**src/rtl/stump_control_seq_pkg.sv**
```systemverilog
// Shared definitions for the Stump control sequencer: states, opcodes,
// condition codes and flag bit positions.
package stump_ctrl_pkg;

    typedef enum logic [1:0] {
        ST_FETCH   = 2'b00,
        ST_EXECUTE = 2'b01,
        ST_MEMORY  = 2'b10,
        ST_HALT    = 2'b11
    } state_t;

    localparam logic [2:0] OP_ADD  = 3'd0;
    localparam logic [2:0] OP_ADC  = 3'd1;
    localparam logic [2:0] OP_SUB  = 3'd2;
    localparam logic [2:0] OP_SBC  = 3'd3;
    localparam logic [2:0] OP_AND  = 3'd4;
    localparam logic [2:0] OP_OR   = 3'd5;
    localparam logic [2:0] OP_LDST = 3'd6;
    localparam logic [2:0] OP_BCC  = 3'd7;

    localparam logic [3:0] CC_AL = 4'h0;
    localparam logic [3:0] CC_NV = 4'h1;
    localparam logic [3:0] CC_HI = 4'h2;
    localparam logic [3:0] CC_LS = 4'h3;
    localparam logic [3:0] CC_CC = 4'h4;
    localparam logic [3:0] CC_CS = 4'h5;
    localparam logic [3:0] CC_NE = 4'h6;
    localparam logic [3:0] CC_EQ = 4'h7;
    localparam logic [3:0] CC_VC = 4'h8;
    localparam logic [3:0] CC_VS = 4'h9;
    localparam logic [3:0] CC_PL = 4'hA;
    localparam logic [3:0] CC_MI = 4'hB;
    localparam logic [3:0] CC_GE = 4'hC;
    localparam logic [3:0] CC_LT = 4'hD;
    localparam logic [3:0] CC_GT = 4'hE;
    localparam logic [3:0] CC_LE = 4'hF;

    localparam int unsigned FLAG_N = 3;
    localparam int unsigned FLAG_Z = 2;
    localparam int unsigned FLAG_V = 1;
    localparam int unsigned FLAG_C = 0;

endpackage

```
**src/rtl/stump_control_seq_if.sv**
```systemverilog
// ALU func/flags and memory handshake bundle between the sequencer (master)
// and the datapath/memory side (slave).
interface stump_ctrl_if;
    logic [3:0] alu_flags;
    logic       mem_wait;
    logic [2:0] alu_func;
    logic       alu_c_in;
    logic       mem_ren;
    logic       mem_wen;

    modport master (
        input  alu_flags, mem_wait,
        output alu_func, alu_c_in, mem_ren, mem_wen
    );

    modport slave (
        output alu_flags, mem_wait,
        input  alu_func, alu_c_in, mem_ren, mem_wen
    );
endinterface

```
**src/rtl/stump_control_seq_cond_eval.sv**
```systemverilog
// Bcc condition evaluation: 4-bit condition against {N,Z,V,C}.
module stump_cond_eval
    import stump_ctrl_pkg::*;
(
    input  logic [3:0] cond,
    input  logic [3:0] flags,
    output logic       taken
);
    logic n, z, v, c;

    assign n = flags[FLAG_N];
    assign z = flags[FLAG_Z];
    assign v = flags[FLAG_V];
    assign c = flags[FLAG_C];

    always_comb begin
        taken = 1'b0;
        unique case (cond)
            CC_AL: taken = 1'b1;
            CC_NV: taken = 1'b0;
            CC_HI: taken = ~(c | z);
            CC_LS: taken = c | z;
            CC_CC: taken = ~c;
            CC_CS: taken = c;
            CC_NE: taken = ~z;
            CC_EQ: taken = z;
            CC_VC: taken = ~v;
            CC_VS: taken = v;
            CC_PL: taken = ~n;
            CC_MI: taken = n;
            CC_GE: taken = ~(n ^ v);
            CC_LT: taken = n ^ v;
            CC_GT: taken = ~((n ^ v) | z);
            CC_LE: taken = (n ^ v) | z;
        endcase
    end
endmodule

```
**src/rtl/stump_control_seq.sv**
```systemverilog
// Stump multi-cycle control sequencer: decode, FETCH/EXECUTE/MEMORY FSM and
// condition-code register. Define STUMP_HALT_EN to make branch-to-self halt.
module stump_control_seq
    import stump_ctrl_pkg::*;
#(
    parameter logic [2:0] PC_REG      = 3'd7,
    parameter logic [3:0] RESET_FLAGS = 4'b0000
) (
    input  logic          clk,
    input  logic          rst,
    input  logic [15:0]   ir,
    stump_ctrl_if.master  bus,
    output logic [1:0]    state,
    output logic          fetch,
    output logic          reg_write,
    output logic [2:0]    dest,
    output logic [2:0]    srcA,
    output logic [2:0]    srcB,
    output logic [1:0]    shift_op,
    output logic          ext_op,
    output logic          cc_en,
    output logic [3:0]    flags_q,
    output logic          halted
);
    state_t     state_q;
    logic [2:0] op;
    logic       taken;
    logic       halt_br;

    assign op    = ir[15:13];
    assign state = state_q;

    stump_cond_eval u_cond (
        .cond  (ir[11:8]),
        .flags (flags_q),
        .taken (taken)
    );

`ifdef STUMP_HALT_EN
    assign halt_br = (op == OP_BCC) && (ir[11:8] == CC_AL) && (ir[7:0] == 8'hFF);
    assign halted  = (state_q == ST_HALT);
`else
    assign halt_br = 1'b0;
    assign halted  = 1'b0;
`endif

    always_ff @(posedge clk) begin
        if (rst) begin
            state_q <= ST_FETCH;
            flags_q <= RESET_FLAGS;
        end else begin
            unique case (state_q)
                ST_FETCH:
                    if (!bus.mem_wait) state_q <= ST_EXECUTE;
                ST_EXECUTE: begin
                    if (cc_en) flags_q <= bus.alu_flags;
                    if (op == OP_LDST)  state_q <= ST_MEMORY;
                    else if (halt_br)   state_q <= ST_HALT;
                    else                state_q <= ST_FETCH;
                end
                ST_MEMORY:
                    if (!bus.mem_wait) state_q <= ST_FETCH;
                ST_HALT: begin
`ifdef STUMP_HALT_EN
                    state_q <= ST_HALT;
`else
                    state_q <= ST_FETCH;
`endif
                end
            endcase
        end
    end

    always_comb begin
        fetch        = 1'b0;
        bus.mem_ren  = 1'b0;
        bus.mem_wen  = 1'b0;
        reg_write    = 1'b0;
        dest         = '0;
        srcA         = '0;
        srcB         = '0;
        shift_op     = '0;
        ext_op       = 1'b0;
        bus.alu_func = OP_ADD;
        bus.alu_c_in = 1'b0;
        cc_en        = 1'b0;

        unique case (state_q)
            ST_FETCH: begin
                fetch       = 1'b1;
                bus.mem_ren = 1'b1;
            end
            ST_EXECUTE: begin
                unique case (op)
                    OP_BCC: begin
                        srcA      = PC_REG;
                        dest      = PC_REG;
                        ext_op    = 1'b1;
                        reg_write = taken & ~halt_br;
                    end
                    OP_LDST: begin
                        // Address path only; ir[11] is the store bit here.
                        dest     = ir[10:8];
                        srcA     = ir[7:5];
                        srcB     = ir[4:2];
                        ext_op   = ir[12];
                        shift_op = ir[12] ? 2'b00 : ir[1:0];
                    end
                    default: begin
                        bus.alu_func = op;
                        dest         = ir[10:8];
                        srcA         = ir[7:5];
                        srcB         = ir[4:2];
                        ext_op       = ir[12];
                        shift_op     = ir[12] ? 2'b00 : ir[1:0];
                        reg_write    = 1'b1;
                        cc_en        = ir[11];
                    end
                endcase
                unique case (op)
                    OP_ADC, OP_SBC: bus.alu_c_in = flags_q[FLAG_C];
                    OP_SUB:         bus.alu_c_in = 1'b1;
                    default:        bus.alu_c_in = 1'b0;
                endcase
            end
            ST_MEMORY: begin
                if (ir[11]) begin
                    bus.mem_wen = 1'b1;
                    srcA        = ir[10:8];
                end else begin
                    bus.mem_ren = 1'b1;
                    reg_write   = ~bus.mem_wait;
                    dest        = ir[10:8];
                end
            end
            default: ;
        endcase
    end
endmodule

```
**src/flat_wrapper.sv**
```systemverilog
// flat-port wrapper written by rule: the top's interface ports become plain ports
module stump_control_seq_flat import stump_ctrl_pkg::*;
#(
    parameter logic [2:0] PC_REG      = 3'd7,
    parameter logic [3:0] RESET_FLAGS = 4'b0000
)
  (clk, rst, ir, state, fetch, reg_write, dest, srcA, srcB, shift_op, ext_op, cc_en, flags_q, halted, bus_alu_flags, bus_mem_wait, bus_alu_func, bus_alu_c_in, bus_mem_ren, bus_mem_wen);
  stump_ctrl_if bus_i ();
  input  logic clk;
  input  logic rst;
  input  logic [15:0] ir;
  output logic [1:0] state;
  output logic fetch;
  output logic reg_write;
  output logic [2:0] dest;
  output logic [2:0] srcA;
  output logic [2:0] srcB;
  output logic [1:0] shift_op;
  output logic ext_op;
  output logic cc_en;
  output logic [3:0] flags_q;
  output logic halted;
  input wire logic [$bits(bus_i.alu_flags)-1:0] bus_alu_flags;
  input wire logic [$bits(bus_i.mem_wait)-1:0] bus_mem_wait;
  output wire logic [$bits(bus_i.alu_func)-1:0] bus_alu_func;
  output wire logic [$bits(bus_i.alu_c_in)-1:0] bus_alu_c_in;
  output wire logic [$bits(bus_i.mem_ren)-1:0] bus_mem_ren;
  output wire logic [$bits(bus_i.mem_wen)-1:0] bus_mem_wen;
  assign bus_i.alu_flags = bus_alu_flags;
  assign bus_i.mem_wait = bus_mem_wait;
  assign bus_alu_func = bus_i.alu_func;
  assign bus_alu_c_in = bus_i.alu_c_in;
  assign bus_mem_ren = bus_i.mem_ren;
  assign bus_mem_wen = bus_i.mem_wen;
  stump_control_seq #(.PC_REG(PC_REG), .RESET_FLAGS(RESET_FLAGS)) u_core (.clk(clk), .rst(rst), .ir(ir), .bus(bus_i), .state(state), .fetch(fetch), .reg_write(reg_write), .dest(dest), .srcA(srcA), .srcB(srcB), .shift_op(shift_op), .ext_op(ext_op), .cc_en(cc_en), .flags_q(flags_q), .halted(halted));
endmodule
```
**config.mk**
```make
export PLATFORM = asap7
export DESIGN_NAME = stump_control_seq_flat
export DESIGN_NICKNAME = d
export VERILOG_FILES = /design/src/rtl/stump_control_seq_pkg.sv /design/src/rtl/stump_control_seq_if.sv /design/src/rtl/stump_control_seq_cond_eval.sv /design/src/rtl/stump_control_seq.sv /design/src/flat_wrapper.sv
export SDC_FILE = /design/constraint.sdc
export NUM_CORES = 1
export LEC_CHECK = 0
export ABC_AREA = 1
export BUFFER_PORTS_ARGS = -buffer_cell BUFx3_ASAP7_75t_R
export CAP_MARGIN = 20
export CORE_MARGIN = 1.5
export CORE_UTILIZATION = 44
export CORNER = TC
export CTS_BUF_LIST = BUFx16f_ASAP7_75t_R
export CTS_CLUSTER_DIAMETER = 30
export CTS_CLUSTER_SIZE = 24
export DETAILED_ROUTE_END_ITERATION = 7
export GPL_TIMING_DRIVEN = 0
export MAX_ROUTING_LAYER = M5
export PLACE_DENSITY = 0.81
export RECOVER_POWER = 25
export SLEW_MARGIN = 20
export SYNTH_ARGS = -nofsm -noshare
export SYNTH_HDL_FRONTEND = slang
export SYNTH_SLANG_ARGS = --single-unit
```
**constraint.sdc**
```tcl
# times in ps, capacitances in fF
create_clock -name clk -period 262 [get_ports clk]
set_input_delay 26.2 -clock clk [delete_from_list [all_inputs] [get_ports clk]]
set_output_delay 26.2 -clock clk [all_outputs]
set_load 1 [all_outputs]
```
==> results of run 1 <==
-- area by class of cell --
cell class | count | area (µm²) | area share (%)
multi-input cells | 70 | 7.16 | 43.1
inverters | 20 | 0.948 | 5.71
repair buffers | 51 | 4.46 | 26.9
flip-flops and latches | 6 | 1.75 | 10.5
clock buffers | 3 | 0.962 | 5.79
tie cells | 1 | 0.0437 | 0.263
plain buffers | 3 | 0.292 | 1.76
well taps | 34 | 0.991 | 5.97
-- routing by layer --
layer / share of wire [%] / global-route usage [%]
M7: 0 / -
M6: 0 / -
M5: 11 / 2.59
M4: 9.7 / 2.41
M3: 47 / 12.2
M2: 32 / 10.5
-- power groups by stage --
stage                     sequential (mW)  clock [mW]  combinational (mW)
after floorplan                    0.0309           0              0.0217
after global placement             0.0309           0              0.0403
after detailed placement           0.0310           0              0.0406
after CTS                          0.0306      0.0956              0.0408
after global routing               0.0306      0.0973              0.0432
final                              0.0305      0.0951              0.0413
-- registers in the layout, indices dropped and copies added (netlist names) --
name and count:
u_core.flags_q 4, u_core.state 2
-- cell families after synthesis --
kind of cell	Yosys count	share of synthesized area, %
compound gates	26	29.0
xor+xnor	2	3.16
buf+inv	23	11.9
flops	6	17.2
other cells	1	0.430
simple gates	42	38.3
-- per-stage QoR --
| step | util (%) | cell area [µm²] | setup slack [ps] |
|---|---|---|---|
| after floorplan | - | 10.2 | 57.9 |
| after global placement | 70.8 | 15.4 | 33.7 |
| after detailed placement | 70.8 | 15.4 | 33.2 |
| after CTS | 75.3 | 16.4 | 0.378 |
| after global routing | 76.1 | 16.6 | -0.0523 |
| final | 76.1 | 16.6 | 5.74 |
-- worst paths after layout --
path	endpoint	slack [ps]	cells after the start
max reg2reg	u_core.flags_q[3]	48	6
min	u_core.state[0]	17	3
min reg2reg	u_core.flags_q[2]	85	2
max	bus_alu_func[2]	6	5
-- repair_timing --
| item | 4_1_cts | 5_1_grt |
|---|---|---|
| pin swaps | 1 | 0 |
| gates resized for setup | 1 | 1 |
| endpoints found under the setup margin | 1 | 1 |
| cloned | 0 | 0 |
| setup buffers | 0 | 2 |
-- critical path, cell delays in order, from the launching register on --
cell                  delay, ps
DFFHQNx1_ASAP7_75t_R         71
INVx4_ASAP7_75t_R            15
NOR2x2_ASAP7_75t_R           21
BUFx2_ASAP7_75t_R            37
AND3x1_ASAP7_75t_R           31
BUFx3_ASAP7_75t_R            18
-- layout by cell type, fill, tap and decap left out, drive strengths merged, types with 2 or more instances in the layout --
cell and count:
AND2 4, AND3 13, AO21 3, AO221 3
AOI21 5, BUF 57, DFFHQN 6, INV 20
NAND2 11, NOR2 10, NOR3 2, OA21 6
OA211 4, OAI21 4
==> results.json, run 1 <==
{
  "cp-end-kind": "output port",
  "grt_overflow_total": 0,
  "leakagePower_nw": 17.9,
  "yosysMostFrequentCell": "INVx1_ASAP7_75t_R",
  "synthCells": 100,
  "avgRoutedWirePerCell_um": 1.53,
  "synthToLayoutAreaGrowth_pct": 63.4,
  "detailroute.via_count": 1066,
  "place_inst": 183,
  "hold_start": "bus_mem_wait",
  "worstSkewPairLatency_ps": 34,
  "chipWidth_um": 7.81,
  "ctsHoldBuffers": 0,
  "top_fanout_value_on_the_critical_path": 10,
  "power.switching_fraction_pct": 21.8,
  "timing.setup.critical_path_class": "flip-flop to output port",
  "maxSlewViolCount": 0,
  "clock_tree.root_cell": "BUFx16f_ASAP7_75t_R",
  "stdcell_count": 188,
  "maximum_clock_frequency_mhz": 3900,
  "grt_pass1_vias": 1033,
  "syn_area_um2": 10.2,
  "route.m3.wl_um": 135,
  "h-tree-depth": 1,
  "worst-slew-pin-transition_ps": 58.0,
  "worst_ep_required_time_ps": 236,
  "top_level_ports": 51,
  "clock_power_share_pct": 57.0,
  "ys_async_sr_fraction_pct": 0,
  "grt_max_degree": 11,
  "cellInternalPower_mw": 0.131,
  "synthesis.nets": 123,
  "setup_total_negative_slack_ps": 0,
  "yosys_warnings": 1,
  "vias_per_cell": 5.67,
  "hold_viol": 0,
  "sequentialPowerShare_pct": 18.3,
  "gpl.final_weighted_congestion": 0.515,
  "design.final.nets": 179,
  "max_cap_violations": 0,
  "timing.final.setup_violations": 0,
  "r2r_start": "u_core.state[1]",
  "crit_path_start": "u_core.state[1]",
  "clkSlewWorstSetupHoldPaths_ps": 7,
  "critPathArrivalTime_ps": 230,
  "final_min_period_over_clock_period_pct": 97.8,
  "maxSlewHeadroom_pct": 81.9,
  "timing.hold.ws_ps": 16.8,
  "outcome": "finished, final reports clean",
  "grt_pass1_wl_um": 441,
  "synth_top_area_share_pct": 17.2,
  "yosys-top-cells-area": "DFFHQNx1_ASAP7_75t_R, AND3x1_ASAP7_75t_R, NAND2x1_ASAP7_75t_R",
  "powerDensity_nw_per_um2": 10100,
  "timing.final.crit_period_ps": 256,
  "floorplan.die.height_um": 7.81,
  "design.die.area_um2": 60.9,
  "initial_core_util_pct": 46.6,
  "drive_gt1_share_pct": 50.6,
  "dp_hpwl_um": 249,
  "dominantRegCellSynth": "DFFHQNx1_ASAP7_75t_R",
  "synth_top_area_cell": "DFFHQNx1_ASAP7_75t_R",
  "synth_cell_types": 23,
  "clock_sink_count": 6,
  "drt-total-wl_um": 288,
  "setup.worst_path.start_class": "flip-flop",
  "placement.io_buffers": 49,
  "syn-mean-instance-area_um2": 0.102,
  "power.net_switching_mw": 0.0364,
  "min_path_type": "input port to flip-flop",
  "groute.usage.overall_pct": 7.42,
  "antenna_cells": 0,
  "combinationalPowerShare_pct": 24.8,
  "routedLengthm2_um": 93,
  "cts_made_buffers": 3,
  "routed_m4_length_um": 28,
  "fillers": 124,
  "synth_seq_area_share_pct": 17.2,
  "antenna_violating_nets_post_route": 0,
  "core.rowCount": 17,
  "remaining_drc_errors": 0,
  "worst_voltage_drop_across_the_vdd_grid_v": 0.00427,
  "clock_path_buffers": 2,
  "finClkSkew_ps": 0.590,
  "synth_seq_cells": 6,
  "placeableCoreArea_um2": 21.8,
  "tritoncts": "done",
  "synth_top_cells_by_count": "INVx1_ASAP7_75t_R, AND3x1_ASAP7_75t_R, NAND2x1_ASAP7_75t_R, NOR2x1_ASAP7_75t_R",
  "design_power_total_mw": 0.167,
  "dr.first_iter.drc_count": 15,
  "drt_pass1_iterations": 4
}
No activity file was read; power rests on OpenSTA's default activity.
==> inputs of run 2 (changes only) <==
Settings changed: BUFFER_PORTS_ARGS -buffer_cell BUFx3_ASAP7_75t_R to not set, CORE_UTILIZATION 44 to 61, DONT_BUFFER_PORTS set to 1, GPL_TIMING_DRIVEN 0 to not set, PLACE_DENSITY 0.81 to 0.79.
==> results.json, run 2 (same netlist as run 1, synthesis figures left out) <==
{
  "design.final.nets": 126,
  "antenna_cells": 0,
  "outcome": "finished, final reports clean",
  "finClkSkew_ps": 0.503,
  "max_cap_violations": 0,
  "vias_per_cell": 6.49,
  "setup.worst_path.start_class": "flip-flop",
  "crit_family": "flip-flops",
  "detailroute.via_count": 837,
  "worst_path_max_delay_cell": "DFFHQNx1_ASAP7_75t_R",
  "groute.usage.overall_pct": 7.64,
  "design.die.area_um2": 50.1,
  "maxSlewHeadroom_pct": 75.7,
  "antenna_violating_nets_post_route": 0,
  "avgRoutedWirePerCell_um": 1.87,
  "top_level_ports": 51,
  "remaining_drc_errors": 0,
  "rr_endpoint": "u_core.flags_q[2]",
  "chipWidth_um": 7.08,
  "layout_commonest_cell": "INVx1_ASAP7_75t_R",
  "chain_of_cells_forming_the_critical_path": "INVx4, NOR2x2, BUFx3, OA21x2, OAI21x1, NAND2x1",
  "worst_r2r_path_depth": 5,
  "ff2ff_setup_slack_ps": 40,
  "critPathArrivalTime_ps": 223,
  "routedLengthm2_um": 82,
  "cts_made_buffers": 3,
  "synthToLayoutAreaGrowth_pct": 15.6,
  "min_path_type": "input port to flip-flop",
  "path_depth": 6,
  "worst-slew-pin-transition_ps": 77.8,
  "worstSkewPairLatency_ps": 34,
  "maxSlewViolCount": 0,
  "maximum_clock_frequency_mhz": 4020,
  "dp_hpwl_um": 208,
  "route.m3.wl_um": 95,
  "register_with_the_most_flip_flops": "u_core.flags_q",
  "dr.first_iter.drc_count": 4,
  "cts_post_setup_buffers_inserted": 0,
  "clock_sink_count": 6,
  "ctsHoldBuffers": 0,
  "worst_voltage_drop_across_the_vdd_grid_v": 0.00335,
  "grt_overflow_total": 0,
  "gpl.final_weighted_congestion": 0.597,
  "setup_total_negative_slack_ps": 0,
  "timing.final.crit_period_ps": 249,
  "setup_repair_after_global_routing_missed_its_margin": "no",
  "uppermost_layer_routed": "M5",
  "post_dp_cell_area_um2": 10.8,
  "cp-end-kind": "output port",
  "clock_tree.root_cell": "BUFx16f_ASAP7_75t_R",
  "h-tree-depth": 1,
  "place_inst": 126,
  "grt_pass1_wl_um": 373,
  "leakagePower_nw": 10.2,
  "floorplan.die.height_um": 7.08,
  "hold_path_end": "u_core.state[0]",
  "placeableCoreArea_um2": 15.3,
  "worst_path_bufs_invs": 2,
  "worst_ep_required_time_ps": 236,
  "hold_viol": 0,
  "r2r_start": "u_core.state[1]",
  "drt-total-wl_um": 241,
  "top_fanout_value_on_the_critical_path": 12,
  "layout_common_cells": "INVx1_ASAP7_75t_R, AND3x1_ASAP7_75t_R, NAND2x1_ASAP7_75t_R, NOR2x1_ASAP7_75t_R",
  "final_min_period_over_clock_period_pct": 95.0,
  "initial_core_util_pct": 66.4,
  "grt_max_degree": 13,
  "timing.setup.critical_path_class": "flip-flop to output port",
  "stdcell_count": 129,
  "clkSlewWorstSetupHoldPaths_ps": 7,
  "routed_m4_length_um": 40,
  "placement.io_buffers": 0,
  "drt_pass1_iterations": 4,
  "grt_pass1_vias": 828,
  "powerDensity_nw_per_um2": 12700,
  "cpPeakStageDelay_ps": 68,
  "tritoncts": "done",
  "drive_gt1_share_pct": 23.8,
  "whs_path_depth": 2,
  "largest_register_ffs": 4,
  "core.rowCount": 14,
  "clock_path_buffers": 2,
  "final_cell_area_um2": 11.8,
  "hold_start": "bus_mem_wait",
  "timing.final.setup_violations": 0
}
## run 2: changes by cell type in the layout (fill, tap and decap cells not counted), sizes merged
cell,before,now
BUF,57,4
## run 2: worst max-delay path by stage
stage	from	end	slack (ps)
2_1_floorplan	u_core.flags_q[2]	reg_write	58
3_3_place_gp	u_core.state[1]	u_core.flags_q[3]	43
3_5_place_dp	u_core.state[1]	u_core.flags_q[3]	41
4_1_cts	u_core.flags_q[2]	reg_write	6
5_1_grt	u_core.flags_q[2]	reg_write	2
6_report	u_core.state[1]	reg_write	13
## run 2: routing by layer
layer / global-route usage, % / vias to the layer above
M1: - / 332
M2: 11.7 / 394
M3: 10.3 / 85
M4: 4.33 / 26
M5: 2.80 / 0
M6: - / 0
M7: - / -
## run 2: final cells by class
type	count	area (µm²)
Inverter	20	0.933
Clock buffer	3	0.962
Timing Repair Buffer	1	0.0875
Sequential cell	6	1.75
Tap cell	28	0.816
Tie cell	1	0.0437
Multi-Input combinational cell	70	7.16
Fill cell	89	3.56
## run 2: repair_timing
action,CTS,global route
gates resized for setup,0,1
endpoints found under the setup margin,0,1
hold endpoints to repair,0,0
## run 2: per-stage QoR
stage	hold WS (ps)	worst slack [ps]	util (%)	power, mW
global placement	33.9	42.7	70.4	0.0538
global route	0.686	1.73	76.8	0.152
finish	1.26	13.2	76.8	0.149
floorplan	33.4	57.9	-	0.0526
CTS	0.896	5.96	76.7	0.150
detailed placement	34.8	40.9	70.4	0.0540
## run 2: report_power, final
part	total (mW)	internal, mW	leakage [nW]	switching [mW]
combinational	0.0230	0.00994	7.32	0.0130
clock	0.0953	0.0788	1.53	0.0165
sequential	0.0306	0.0291	1.33	0.00146
==> inputs of run 3 (changes only) <==
Settings changed: ABC_AREA 1 to 0, CORE_AREA set to 1.5 1.5 5.6 5.8, CORE_MARGIN 1.5 to not set, CORE_UTILIZATION 61 to not set, DIE_AREA set to 0 0 7.1 7.3, PLACE_DENSITY 0.79 to 0.72.
==> results.json, run 3 <==
{
  "outcome": "finished, violations left",
  "violated_checks": "negative setup slack",
  "h-tree-depth": 1,
  "stdcell_count": 113,
  "chain_of_cells_forming_the_critical_path": "INVx2, AO22x1, AO21x1, XNOR2x1, AND4x1, AO221x2",
  "syn_area_um2": 8.87,
  "use_m2_pct": 10.4,
  "grt_max_degree": 18,
  "clkSlewWorstSetupHoldPaths_ps": 7,
  "chipWidth_um": 7.10,
  "grt_overflow_total": 0,
  "largest_register_ffs": 4,
  "antenna_violating_nets_post_route": 0,
  "post-route-util_pct": 64.7,
  "use_m3_pct": 7.88,
  "dr.first_iter.drc_count": 13,
  "yosys-top-cells-area": "DFFHQNx1_ASAP7_75t_R, AND3x1_ASAP7_75t_R, OA21x2_ASAP7_75t_R",
  "maxSlewViolCount": 0,
  "register_with_the_most_flip_flops": "u_core.flags_q",
  "setup_slack_ps": -0.894,
  "routed_m4_length_um": 39,
  "grt_pass1_vias": 691,
  "post_synth_xor_area_fraction_pct": 7.73,
  "core.rowCount": 15,
  "vias_per_cell": 6.58,
  "synth_top_area_cell": "DFFHQNx1_ASAP7_75t_R",
  "dp_hpwl_um": 192,
  "groute.usage.overall_pct": 6.38,
  "synth_cell_types": 24,
  "drt-total-wl_um": 217,
  "worstSkewPairLatency_ps": 34,
  "synth_seq_area_share_pct": 19.7,
  "route.m3.wl_um": 73,
  "synthesis.nets": 104,
  "synth_seq_cells": 6,
  "placement.io_buffers": 0,
  "top_fanout_value_on_the_critical_path": 3,
  "min_path_type": "input port to flip-flop",
  "globalRoutem4Util_pct": 4.14,
  "place_inst": 110,
  "post_dp_cell_area_um2": 9.68,
  "powerDensity_nw_per_um2": 13700,
  "avgRoutedWirePerCell_um": 1.92,
  "setup_repair_after_global_routing_missed_its_margin": "yes",
  "ys_async_sr_fraction_pct": 0,
  "synth_top_cells_by_count": "AND3x1_ASAP7_75t_R, OA21x2_ASAP7_75t_R, INVx1_ASAP7_75t_R, DFFHQNx1_ASAP7_75t_R, OR2x2_ASAP7_75t_R",
  "tritoncts": "done",
  "setup.worst_path.start_class": "flip-flop",
  "maximum_clock_frequency_mhz": 3800,
  "clock_sink_count": 6,
  "synthAdderAreaFrac_pct": 0,
  "design.final.nets": 108,
  "design_power_total_mw": 0.146,
  "grt.busiest_layer": "M2",
  "maxSlewHeadroom_pct": 84.4,
  "timing.final.crit_period_ps": 263,
  "cpPeakStageDelay_ps": 60,
  "postCtsResizedCells": 0,
  "synth_top_area_share_pct": 19.7,
  "routedLengthm2_um": 82,
  "timing.final.setup_violations": 1,
  "worst-slew-pin-transition_ps": 49.8,
  "placeableCoreArea_um2": 16.4,
  "yosys.area_share.simple_pct": 32.6,
  "remaining_drc_errors": 0,
  "yosys_warnings": 1,
  "setup_total_negative_slack_ps": -0.894,
  "worst_voltage_drop_across_the_vdd_grid_v": 0.00339,
  "grt_pass1_wl_um": 322,
  "synth_comb_area_leader": "simple AND/OR/NAND/NOR gates",
  "max_cap_violations": 0,
  "final_cell_area_um2": 10.6,
  "timing.hold.ws_ps": 2.78,
  "clock_tree.root_cell": "BUFx16f_ASAP7_75t_R",
  "drt_pass1_iterations": 2,
  "layout_common_cells": "AND3x1_ASAP7_75t_R, OA21x2_ASAP7_75t_R, INVx1_ASAP7_75t_R, OR2x2_ASAP7_75t_R, DFFHQNx1_ASAP7_75t_R",
  "worst_path_max_delay_cell": "DFFHQNx1_ASAP7_75t_R",
  "timing.setup.critical_path_class": "flip-flop to output port",
  "detailroute.via_count": 743,
  "synthCells": 81,
  "synth-compound-area-share_pct": 30.6,
  "worst_path_bufs_invs": 1,
  "initial_core_util_pct": 54.0,
  "final_min_period_over_clock_period_pct": 100,
  "critPathArrivalTime_ps": 237,
  "pre_cts_slack_ps": 32.7,
  "cts_made_buffers": 3,
  "drive_gt1_share_pct": 44.6,
  "design.die.area_um2": 51.8,
  "finClkSkew_ps": 0.731,
  "cp-end-kind": "output port",
  "layout_commonest_cell": "AND3x1_ASAP7_75t_R",
  "crit_family": "compound AO/OA/AOI/OAI gates",
  "yosysMostFrequentCell": "AND3x1_ASAP7_75t_R",
  "top_level_ports": 51,
  "ctsHoldBuffers": 0,
  "hold_viol": 0,
  "gpl.final_weighted_congestion": 0.566,
  "worst_ep_required_time_ps": 236,
  "dominantRegCellSynth": "DFFHQNx1_ASAP7_75t_R",
  "leakagePower_nw": 9.97,
  "antenna_cells": 0,
  "floorplan.die.height_um": 7.30,
  "clock_path_buffers": 2,
  "synthToLayoutAreaGrowth_pct": 19.7,
  "syn-mean-instance-area_um2": 0.109
}
-- run 3: cell count changes after synthesis, sizes merged, moves of 4 or more --
cell	previous run	this run
NOR2	10	1
OA21	6	10
NAND2	11	2
INV	20	13
OR2	1	6
OAI21	4	0
AOI21	5	0
-- run 3: worst register-to-register path: cells and delay by family, from the launching register on --
| kind | cells | stage delay (ps) |
|---|---|---|
| flip-flops | 1 | 52 |
| AO/OA/AOI/OAI | 1 | 25 |
| buffers and inverters | 1 | 18 |
| AND/OR/NAND/NOR | 3 | 99 |
-- run 3: path summary, 6_finish.rpt --
path | startpoint | end | slack, ps | cells after the start
worst max-delay path | u_core.flags_q[3] | reg_write | -0.9 | 6
worst min-delay path | bus_mem_wait | u_core.state[0] | 3 | 2
worst max register to register | u_core.state[0] | u_core.flags_q[1] | 53 | 5
worst min register to register | u_core.flags_q[2] | u_core.flags_q[2] | 82 | 2
-- run 3: power by group --
group	switching (mW)	internal (mW)	total, mW
sequential	0.000689	0.0291	0.0298
combinational	0.00999	0.0110	0.0210
clock	0.0160	0.0787	0.0947
total	0.0267	0.119	0.146
-- run 3: repair_timing --
| item | 4_1_cts | 5_1_grt |
|---|---|---|
| endpoints found under the setup margin | 1 | 1 |
| setup buffers | 0 | 0 |
| pin swaps | 3 | 1 |
-- run 3: cell families after synthesis --
logic type,count (synthesis)
flops,6
buf+inv,15
xor+xnor,4
other cells,1
simple gates,31
compound gates,24
-- run 3: area by class of cell --
cell class / instances / area [µm²]
Fill cell: 98 / 5.79
Multi-Input combinational cell: 59 / 6.28
Inverter: 13 / 0.627
Clock buffer: 3 / 0.962
Sequential cell: 6 / 1.75
Timing Repair Buffer: 1 / 0.0729
Tie cell: 1 / 0.0437
Tap cell: 30 / 0.875
-- run 3: routing by layer --
| layer | vias to the layer above | share of wire [%] |
|---|---|---|
| M4 | 24 | 18 |
| M1 | 280 | - |
| M7 | - | 0 |
| M2 | 354 | 38 |
| M6 | 0 | 0 |
| M3 | 85 | 34 |
| M5 | 0 | 9.7 |
